==> config.mk <==
export PLATFORM = ihp-sg13g2
export DESIGN_NAME = ahb_bus_arbiter
export DESIGN_NICKNAME = d
export VERILOG_FILES = /design/src/rtl/ahb_pkg.sv /design/src/rtl/ahb_rr_picker.sv /design/src/rtl/ahb_bus_arbiter.sv
export SDC_FILE = /design/constraint.sdc
export NUM_CORES = 1
export LEC_CHECK = 0
export ABC_AREA = 1
export BUFFER_PORTS_ARGS = -buffer_cell sg13g2_buf_2
export CELL_PAD_IN_SITES_DETAIL_PLACEMENT = 0
export CELL_PAD_IN_SITES_GLOBAL_PLACEMENT = 1
export CORE_UTILIZATION = 41
export CTS_CLUSTER_DIAMETER = 50
export CTS_CLUSTER_SIZE = 6
export DETAILED_ROUTE_END_ITERATION = 10
export MAX_ROUTING_LAYER = Metal4
export PLACE_DENSITY = 0.86
export SYNTH_ARGS = -nofsm -noshare
export SYNTH_HDL_FRONTEND = slang
export SYNTH_SLANG_ARGS = --single-unit
==> constraint.sdc <==
create_clock -name HCLK_i -period 1.25 [get_ports HCLK_i]
set_input_delay 0.0625 -clock HCLK_i [delete_from_list [all_inputs] [get_ports HCLK_i]]
set_output_delay 0.0625 -clock HCLK_i [all_outputs]
set_load 0.01 [all_outputs]
==> src/rtl/ahb_pkg.sv <==
// Shared AHB encodings and arbiter types.
// Purpose : HTRANS/HBURST encodings, arbiter state enum and the burst length
//           helper used by ahb_bus_arbiter.
// Ports   : none (package).
package ahb_pkg;

    localparam logic [1:0] HTRANS_IDLE   = 2'b00;
    localparam logic [1:0] HTRANS_BUSY   = 2'b01;
    localparam logic [1:0] HTRANS_NONSEQ = 2'b10;
    localparam logic [1:0] HTRANS_SEQ    = 2'b11;

    localparam logic [2:0] HBURST_SINGLE = 3'b000;
    localparam logic [2:0] HBURST_INCR   = 3'b001;
    localparam logic [2:0] HBURST_WRAP4  = 3'b010;
    localparam logic [2:0] HBURST_INCR4  = 3'b011;
    localparam logic [2:0] HBURST_WRAP8  = 3'b100;
    localparam logic [2:0] HBURST_INCR8  = 3'b101;
    localparam logic [2:0] HBURST_WRAP16 = 3'b110;
    localparam logic [2:0] HBURST_INCR16 = 3'b111;

    // ST_ARB: free to re-grant; ST_BURST: fixed-length burst;
    // ST_INCR: undefined-length burst; ST_LOCK: locked sequence.
    typedef enum logic [1:0] {
        ST_ARB   = 2'd0,
        ST_BURST = 2'd1,
        ST_INCR  = 2'd2,
        ST_LOCK  = 2'd3
    } arb_state_e;

    // Beat count of a burst type; 1 for SINGLE, 0 for undefined-length INCR.
    function automatic logic [4:0] burst_beats(input logic [2:0] hburst);
        logic [4:0] beats;
        case (hburst)
            HBURST_SINGLE:               beats = 5'd1;
            HBURST_INCR:                 beats = 5'd0;
            HBURST_WRAP4,  HBURST_INCR4:  beats = 5'd4;
            HBURST_WRAP8,  HBURST_INCR8:  beats = 5'd8;
            HBURST_WRAP16, HBURST_INCR16: beats = 5'd16;
            default:                     beats = 5'd1;
        endcase
        return beats;
    endfunction

endpackage

==> src/rtl/ahb_rr_picker.sv <==
// Masked priority picker.
// Purpose : picks the first requester strictly above ptr_i, wrapping to the
//           lowest requester; combinational, no state.
// Ports   : req_i (request vector), ptr_i (last winner), gnt_o (one-hot
//           winner), vld_o (any request present).
module ahb_rr_picker #(
    parameter int NUM_MASTERS = 4,
    parameter int MID_W       = 2
) (
    input  logic [NUM_MASTERS-1:0] req_i,
    input  logic [MID_W-1:0]       ptr_i,
    output logic [NUM_MASTERS-1:0] gnt_o,
    output logic                   vld_o
);

    logic [NUM_MASTERS-1:0] gnt_hi;
    logic [NUM_MASTERS-1:0] gnt_lo;
    logic                   hi_found;
    logic                   lo_found;

    // gnt_hi searches the masked (above pointer) half, gnt_lo the whole
    // vector; the masked result wins whenever it finds anyone.
    always_comb begin
        gnt_hi   = '0;
        gnt_lo   = '0;
        hi_found = 1'b0;
        lo_found = 1'b0;
        for (int i = 0; i < NUM_MASTERS; i++) begin
            if (req_i[i] && !hi_found && (i > int'(ptr_i))) begin
                gnt_hi[i] = 1'b1;
                hi_found  = 1'b1;
            end
            if (req_i[i] && !lo_found) begin
                gnt_lo[i] = 1'b1;
                lo_found  = 1'b1;
            end
        end
        gnt_o = hi_found ? gnt_hi : gnt_lo;
    end

    assign vld_o = |req_i;

endmodule

==> src/rtl/ahb_bus_arbiter.sv <==
// AHB bus arbiter: one-hot grant, address/data owner IDs and lock flag.
// Purpose : round-robin grant (fixed priority, lowest index, when
//           AHB_ARB_FIXED_PRIO_EN is defined), held through fixed bursts,
//           INCR bursts and locked sequences.
// Ports   : HCLK_i/HRESETn_i clock and async active-low reset; HBUSREQ_i,
//           HLOCK_i per-master requests; HTRANS_i/HBURST_i of the address
//           owner; HREADY_i bus ready (0 freezes all state); HGRANT_o grant;
//           HMASTER_o/HMASTDATA_o address/data owner; HMASTLOCK_o lock flag.
module ahb_bus_arbiter
    import ahb_pkg::*;
#(
    parameter int NUM_MASTERS    = 4,
    parameter int MID_W          = 2,
    parameter int DEFAULT_MASTER = 0
) (
    input  logic                   HCLK_i,
    input  logic                   HRESETn_i,
    input  logic [NUM_MASTERS-1:0] HBUSREQ_i,
    input  logic [NUM_MASTERS-1:0] HLOCK_i,
    input  logic [1:0]             HTRANS_i,
    input  logic [2:0]             HBURST_i,
    input  logic                   HREADY_i,
    output logic [NUM_MASTERS-1:0] HGRANT_o,
    output logic [MID_W-1:0]       HMASTER_o,
    output logic [MID_W-1:0]       HMASTDATA_o,
    output logic                   HMASTLOCK_o
);

    localparam logic [NUM_MASTERS-1:0] DEF_GNT = NUM_MASTERS'(1) << DEFAULT_MASTER;
    localparam logic [MID_W-1:0]       DEF_ID  = MID_W'(DEFAULT_MASTER);

    function automatic logic [MID_W-1:0] oh2idx(input logic [NUM_MASTERS-1:0] oh);
        logic [MID_W-1:0] idx;
        idx = '0;
        for (int i = 0; i < NUM_MASTERS; i++) begin
            if (oh[i]) idx = idx | MID_W'(i);
        end
        return idx;
    endfunction

    arb_state_e             state_q, state_d;
    logic [3:0]             cnt_q, cnt_d;
    logic [NUM_MASTERS-1:0] grant_q, grant_d;
    logic [MID_W-1:0]       hmaster_q;
    logic [MID_W-1:0]       hmastdata_q;
    logic                   hmastlock_q;

    logic [MID_W-1:0]       grant_idx;
    logic                   owner_lock;
    logic                   owner_req;
    logic [4:0]             beats;
    logic                   regrant;

    logic [MID_W-1:0]       pick_ptr;
    logic [NUM_MASTERS-1:0] pick_gnt;
    logic                   pick_vld;

    assign grant_idx  = oh2idx(grant_q);
    // Burst/lock decisions follow the master that owns the address phase,
    // since that is whose HTRANS/HBURST is on the bus.
    assign owner_lock = HLOCK_i[hmaster_q];
    assign owner_req  = HBUSREQ_i[hmaster_q];
    assign beats      = burst_beats(HBURST_i);

    // Sequence FSM: every transition needs HREADY_i so wait states are
    // invisible to it.
    always_comb begin
        state_d = state_q;
        cnt_d   = cnt_q;
        if (HREADY_i) begin
            unique case (state_q)
                ST_ARB: begin
                    if (HTRANS_i == HTRANS_NONSEQ) begin
                        if (owner_lock) begin
                            state_d = ST_LOCK;
                        end else if (HBURST_i == HBURST_INCR) begin
                            state_d = ST_INCR;
                        end else if (HBURST_i != HBURST_SINGLE) begin
                            state_d = ST_BURST;
                            cnt_d   = 4'(beats - 5'd1);
                        end
                    end
                end
                ST_BURST: begin
                    case (HTRANS_i)
                        // The SEQ that takes the counter to zero is the last beat.
                        HTRANS_SEQ: begin
                            if (cnt_q <= 4'd1) begin
                                state_d = ST_ARB;
                                cnt_d   = '0;
                            end else begin
                                cnt_d = cnt_q - 4'd1;
                            end
                        end
                        HTRANS_BUSY: begin
                            cnt_d = cnt_q;
                        end
                        // IDLE or a fresh NONSEQ ends the burst early.
                        HTRANS_IDLE, HTRANS_NONSEQ: begin
                            state_d = ST_ARB;
                            cnt_d   = '0;
                        end
                        default: begin
                            cnt_d = cnt_q;
                        end
                    endcase
                end
                ST_INCR: begin
                    if (!owner_req) state_d = ST_ARB;
                end
                ST_LOCK: begin
                    if (!owner_lock) state_d = ST_ARB;
                end
                default: begin
                    state_d = ST_ARB;
                end
            endcase
        end
    end

    // The grant may only move on a ready edge that leaves the FSM in ARB,
    // including the edge that ends a burst or lock.
    assign regrant = HREADY_i && (state_d == ST_ARB);

    always_comb begin
        grant_d = grant_q;
        if (regrant) begin
            grant_d = pick_vld ? pick_gnt : DEF_GNT;
        end
    end

`ifdef AHB_ARB_FIXED_PRIO_EN
    // Pointer at the top index masks everything, so the picker falls back
    // to plain lowest-index priority.
    assign pick_ptr = MID_W'(NUM_MASTERS - 1);
`else
    logic [MID_W-1:0] ptr_q, ptr_d;

    always_comb begin
        ptr_d = ptr_q;
        if (regrant && pick_vld) begin
            ptr_d = oh2idx(pick_gnt);
        end
    end

    always_ff @(posedge HCLK_i or negedge HRESETn_i) begin
        if (!HRESETn_i) begin
            ptr_q <= DEF_ID;
        end else begin
            ptr_q <= ptr_d;
        end
    end

    assign pick_ptr = ptr_q;
`endif

    ahb_rr_picker #(
        .NUM_MASTERS (NUM_MASTERS),
        .MID_W       (MID_W)
    ) u_picker (
        .req_i (HBUSREQ_i),
        .ptr_i (pick_ptr),
        .gnt_o (pick_gnt),
        .vld_o (pick_vld)
    );

    always_ff @(posedge HCLK_i or negedge HRESETn_i) begin
        if (!HRESETn_i) begin
            state_q     <= ST_ARB;
            cnt_q       <= '0;
            grant_q     <= DEF_GNT;
            hmaster_q   <= DEF_ID;
            hmastdata_q <= DEF_ID;
            hmastlock_q <= 1'b0;
        end else begin
            state_q <= state_d;
            cnt_q   <= cnt_d;
            grant_q <= grant_d;
            // Ownership pipeline: grant -> address phase -> data phase.
            if (HREADY_i) begin
                hmaster_q   <= grant_idx;
                hmastdata_q <= hmaster_q;
                hmastlock_q <= HLOCK_i[grant_idx];
            end
        end
    end

    assign HGRANT_o    = grant_q;
    assign HMASTER_o   = hmaster_q;
    assign HMASTDATA_o = hmastdata_q;
    assign HMASTLOCK_o = hmastlock_q;

endmodule

### Word-level counts from Yosys, hierarchy flattened

Memories as Yosys holds them, arrays and structs flattened.
Cells that the tools add are included.

| storage, ports and cells | value |
|---|---|
| memories | 1 |
| ROM bits | 32 |
| logic and storage cells | 93 |
| input bits | 16 |
| register bits after elaboration | 17 |
| output and inout port bits | 9 |

Memory list:

| name | words | bits a word | read ports | clocked after Yosys merged registers in | wr ports | RTL line | RTL |
|---|---|---|---|---|---|---|---|
| (name not given) | 8 | 4 | 1 | 0 | 0 | ahb_pkg.sv:33 | `case (hburst)` |

| operators by class | value |
|---|---|
| multiplexer cells | 42 |
| reductions and logical operators | 23 |
| $add $sub $neg | 2 |
| equality and inequality tests | 12 |
| magnitude comparators | 6 |

Operators by type and width:

| kind | number |
|---|---|
| two-way mux 4 bit | 7 |
| two-way mux 2 bit | 12 |
| two-way mux 1 bit | 16 |
| case mux 4 bit (2 select lines) | 2 |
| logical AND 1 bit | 10 |
| != test 2 bit, second input constant | 5 |
| equality test 2 bit, second input constant | 4 |
| case mux 2 bit (4 select lines) | 1 |
| subtractor 4 x 1 -> 4 bit, second input constant | 2 |
| AND reduction 7 bit | 1 |
| binary-select mux 1 bit (select 2 bit) | 3 |
| logical NOT 2 bit | 3 |
| less-than comparator 2 x 3 -> 1 bit, second input constant | 2 |
| logical NOT 1 bit | 5 |
| equality test 2 x 1 -> 1 bit, second input constant | 2 |
| greater-than comparator 2 bit, first input constant | 2 |
| <= comparator 4 x 1 -> 1 bit, second input constant | 1 |
| case mux 2 bit (2 select lines) | 1 |
| OR reduction 4 bit | 1 |
| equality test 3 x 1 -> 1 bit, second input constant | 1 |
| nonzero test 3 bit | 1 |
| greater-than comparator 1 x 2 -> 1 bit, first input constant | 1 |
| nonzero test 2 bit | 1 |
| OR reduction 2 bit | 1 |

### Logic depth before layout (Yosys ltp)

| logic depth | value |
|---|---|
| depth in word-level cells | 15 |
| depth in mapped cells | 11 |
| depth with buffers taken out | 11 |

### Hierarchy

From an unflattened synthesis, not the netlist that was laid out.

| unflattened totals | value |
|---|---|
| cells, all modules | 167 |
| area, all modules | 2,111.8 µm² |

By module, submodules not included:

| module | area an instance (µm²) | seq. area each (µm²) | instances | cells each |
|---|---|---|---|---|
| ahb_bus_arbiter | 1,906.8 | 832.8 | 1 | 144 |
| ahb_rr_picker | 205.0 | 0.0 | 1 | 23 |

### Worst setup path after synthesis

Ideal clock, no wire load.

| timing | value |
|---|---|
| path kind | reg2reg |
| from | register hmaster_q[0] (netlist: HMASTER_o[0]) |
| to | register grant_q[3] (netlist: HGRANT_o[3]) |
| clock period less this slack | 1.030 ns |
| data required time | 1.120 ns |
| cell stages (with the launch flop) | 10 |
| path buffers | 0 |
| arrival time | 0.899 ns |
| library setup time | 0.130 ns |
| slack | 0.220 ns |
| cells stage by stage | dfrbpq_1 -> inv_4 -> nand2_2 -> nand3_1 -> nand2_2 -> nand2_2 -> nand2_2 -> nor2b_2 -> nand2_2 -> o21ai_1 |

| between the ends | value |
|---|---|
| word-level cells in the longest chain between the ends | 8 |
| elaborated cells between the ends (all ways) | 12 |
| classes of those cells | 10 x mux; 2 x reduce/logical |

Ends and longest elaborated chain:

| item | RTL line | RTL |
|---|---|---|
| from (decl) | ahb_bus_arbiter.sv:44 | `logic [MID_W-1:0] hmaster_q;` |
| from (signal assigned) | ahb_bus_arbiter.sv:181 | `hmaster_q <= grant_idx;` |
| binary-select mux 1 bit (select 2 bit) | ahb_bus_arbiter.sv:61 | `assign owner_lock = HLOCK_i[hmaster_q];` |
| two-way mux 1 bit (implied by the code) | ahb_bus_arbiter.sv:61 |  |
| two-way mux 2 bit | ahb_bus_arbiter.sv:74 | `if (owner_lock) begin` |
| two-way mux 2 bit | ahb_bus_arbiter.sv:73 | `if (HTRANS_i == HTRANS_NONSEQ) begin` |
| case mux 2 bit (4 select lines) (*) | ahb_bus_arbiter.sv:71 | `unique case (state_q)` |
| two-way mux 2 bit (*) | ahb_bus_arbiter.sv:70 | `if (HREADY_i) begin` |
| logical NOT 2 bit (*) | ahb_bus_arbiter.sv:123 | `assign regrant = HREADY_i && (state_d == ST_ARB);` |
| logical AND 1 bit (*) | ahb_bus_arbiter.sv:123 |  |
| to (signal assigned) | ahb_bus_arbiter.sv:178 | `grant_q <= grant_d;` |
| to (decl) | ahb_bus_arbiter.sv:43 | `logic [NUM_MASTERS-1:0] grant_q, grant_d;` |

Mark *: on every way between the ends. The rest lies on a longest branch, timed or not. The select of a mux whose other input is x is not followed.
A chain may end at the register's enable or synchronous reset.

### Worst setup path after layout

| timing | value |
|---|---|
| from | register state_q[1] |
| to | register grant_q[0] (netlist: HGRANT_o[0]) |

| between the ends | value |
|---|---|
| word-level cells in the longest chain between the ends | 8 |
| elaborated cells between the ends (all ways) | 16 |
| classes of those cells | 3 x eq/ne; 10 x mux; 3 x reduce/logical |

Ends and longest elaborated chain:

| item | RTL line | RTL |
|---|---|---|
| from (decl) | ahb_bus_arbiter.sv:41 | `arb_state_e state_q, state_d;` |
| from (signal assigned) | ahb_bus_arbiter.sv:176 | `state_q <= state_d;` |
| two-way mux 2 bit | ahb_bus_arbiter.sv:78 | `end else if (HBURST_i != HBURST_SINGLE) begin` |
| two-way mux 2 bit | ahb_bus_arbiter.sv:76 | `end else if (HBURST_i == HBURST_INCR) begin` |
| two-way mux 2 bit | ahb_bus_arbiter.sv:74 |  |
| two-way mux 2 bit | ahb_bus_arbiter.sv:73 |  |
| case mux 2 bit (4 select lines) | ahb_bus_arbiter.sv:71 |  |
| two-way mux 2 bit (*) | ahb_bus_arbiter.sv:70 |  |
| logical NOT 2 bit (*) | ahb_bus_arbiter.sv:123 |  |
| logical AND 1 bit (*) | ahb_bus_arbiter.sv:123 |  |

Mark *: on every way between the ends. The rest lies on a longest branch, timed or not.

==> summary.md <==
| Metric | Value |
|---|---|
| DP Worst Slack | 81.7 ps |
| Dpl hpwl | between 3000 and 4000 um |
| Startpoint Class | flip-flop |
| Initial Util | 42.7% |
| Pin count of the biggest net entering global routing | 9 |
| First-pass GRT wire length | 6280 um |
| Gate Count Post-Synth | roughly 160 |
| Hold_sp | HREADY_i |
| Most used DFF post-synth | dfrbpq_1 |
| CTS tree | built |
| Synth top area cells | dfrbpq_1 41%, nand2_1 11%, nand3_1 6.7% |
| TNS Setup | 0 ps |
| ANT cells | 0 |
| Synth Register Bits | 17 |
| Post-route ant nets | 0 |
| Vias per std cell | 5.65 |
| Yosys top cell by area | dfrbpq_1 |
| GRT Total Usage | 7.14% |
| Max-fanout violation count | 0 |
| Crit-path max cell delay | 240 ps |
| TAP cells | 0 |
| Worst vdd ir | 6.82 mV |
| IO Port Bufs | 24 |
| Post-CTS sizing | 0 |
| RSZ-0062 raised after global routing | false |
| WS Path Type | flip-flop to flip-flop |
| Yosys warnings | 1 |
| Worst Tran Pin Value | between 200 and 300 ps |
| Pins over their slew limit | 0 |
| Top fanout value on the critical path | 8 |
| Initial antenna violation count | 0 |
| Period minus WS final | approximately 1100 ps |
| Site row count | 18 |
| Pleak | roughly 150 nW |
| Post-synth top cells | 32 x nand2_1, 19 x inv_1, 17 x dfrbpq_1, 17 x nor2_1, 15 x nand3_1 |
| Layout Area Growth over Synthesis | 16.2% |
| Core area | between 4000 and 5000 um^2 |
| Critical Path End Type | flip-flop |
| Reg2reg setup slack | 150 ps |
| Synth unique cells | 24 |
| FF-to-FF End | HGRANT_o[0] |
| Initial drt markers | 42 |
| Final Hold Slack | 82.8 ps |
| Critical path destination | HGRANT_o[0] |
| Root Buffer | buf_4 |
| WL Metal4 | 59 um |
| Die width | 105 um |
| Metal3 WL | 1620 um |
| # setup viols final | 0 |
| Top cell type's share of synthesized area | 40.9% |
| Routed WL | 3790 um |
| Vias after detailed routing | approximately 1,100 |
| Most frequent cell after synthesis | nand2_1 |
| CTS buffer count | 5 |
| CTS H-Tree Depth | 2 |
| I/O pins | 25 |
| Die Span Y | 105 um |
| WL Metal2 | 2110 um |
| Status | completed |
| Clock Path Buffers | 2 |
| Crit path from | state_q[1] |
| Final-stage net count | about 210 |
| F_max | 0.910 GHz |
| Clk sinks | 17 |
| Pwr Density | 982 nW/um^2 |
| Slowest CP cell | dfrbpq_1 |
| Drt pass-1 iters | 4 |
| HP Class | input pin to flip-flop |
| Util after Layout | 49.6% |
| Arrival @ worst endpoint | 1160 ps |
| Placed cells | 188 |
| Share of cells above drive strength 1 | 21.9% |
| Post-route setup slack | 151 ps |
| Final Skew | 3.85 ps |
| Seq/Total Area, Yosys | 40.9% |
| FF-to-FF Start | state_q[1] |
| R2R cell count | 8 |
| Worst Path Required | roughly 1300 ps |
| Post-CTS Repair Setup Buffers | 0 |
| Post-CTS Hold Buffers | 0 |
| GPL Wtd Cong | 0.621 |
| Rel. slew slack | 89.9% |
| Final period utilization | 87.9% |
| Overflow after GRT | 0 |
| Buffers & Inverters on Critical Path | 1 |
| Crit-path cells | inv_4, nand3_1, nor2_1, nor3_1, nand2_1, nor2b_2, nand2_2, o21ai_1 |
| Clk Latency, worst-skew pair | approximately 180 ps |
| Clock Pin Slew Worst Setup and Hold Paths | ~40 ps |
| Endpoints failing hold | 0 |
| Delay-heaviest family, CP | simple AND/OR/NAND/NOR gates |
| Syn avg cell area | approximately 13 um^2 |
| Residual DRC | 0 |
| Net Count, Synth | 177 |
| Maxcap violations | 0 |
| Final Non-Filler Cells | roughly 200 |
| Die area | 11,100 um^2 |
| Post-Syn Area | 2040 um^2 |
| Wirelength per Cell | 19.3 um |
| Cell count along the critical path | 8 |
| Vias in the first global route | approximately 1,100 |
-- metal layers --
metal | up-vias | global-route usage (%) | share of wire (%)
Metal4 | 0 | 0 | 1.6
Metal5 | - | - | 0
Metal2 | 479 | 12.9 | 56
Metal1 | 611 | - | -
Metal3 | 18 | 8.15 | 43
-- layout by cell type (no fill, tap or decap), drive strengths merged, types with 2 or more instances in the layout --
master and count:
nor2 18, nand4 2, nand2b 4, a21oi 11, nand3 15, nor2b 3, dfrbpq 17, nor3 7
buf 33, inv 25, nor4 3, a22oi 3, o21ai 12, nand2 39
-- worst min path at each step --
stage               depth (start not counted)             end
detailed placement                          3  HMASTDATA_o[1]
floorplan                                   0     HGRANT_o[0]
global placement                            3  HMASTDATA_o[1]
CTS                                         3  HMASTDATA_o[1]
global route                                3  HMASTDATA_o[1]
finish                                      3  HMASTDATA_o[1]
-- layout make-up --
cell class,instances,area (um^2)
inverter,22,132
clock inverter,3,16.3
sequential,17,835
timing repair buffer,28,247
fill,314,2400
multi-input combinational,121,1060
clock buffer,5,72.6
-- per-stage QoR --
| stage | total power [mW] | instance area, um^2 |
|---|---|---|
| 2_1_floorplan | 1.78 | 2040 |
| 3_3_place_gp | 2.03 | 2280 |
| 3_5_place_dp | 2.05 | 2280 |
| 4_1_cts | 2.34 | 2360 |
| 5_1_grt | 2.51 | 2370 |
| 6_report | 2.32 | 2370 |
-- kinds of logic (layout without fill, tap and decap cells) --
logic type | Yosys count | after routing | share of synthesized area, %
DFF | 17 | 17 | 40.9
AOI/OAI and AO/OA | 26 | 26 | 11.8
xor gates and xnor gates | 2 | 2 | 1.43
buffers and inverters | 23 | 58 | 6.86
and+or+nand+nor | 93 | 93 | 39.0
-- worst reg2reg max path, stage delays in order, from the launching register on --
cell and delay [ps]:
dfrbpq_1 240, inv_4 50, nand3_1 70, nor2_1 70, nor3_1 90, nand2_1 80, nor2b_2 110, nand2_2 140
o21ai_1 120
-- power by group --
| part | internal (mW) | switching (mW) |
|---|---|---|
| Sequential | 1.07 | 0.139 |
| Clock | 0.154 | 0.131 |
| Combinational | 0.343 | 0.489 |
-- sequential cells by signal, summed over array words and instances, names as in the netlist --
name         count
cnt_q            4
HMASTDATA_o      2
pick_ptr         2
HGRANT_o         4
state_q          2
HMASTER_o        2
HMASTLOCK_o      1
Power figures use the tool's default switching activity.
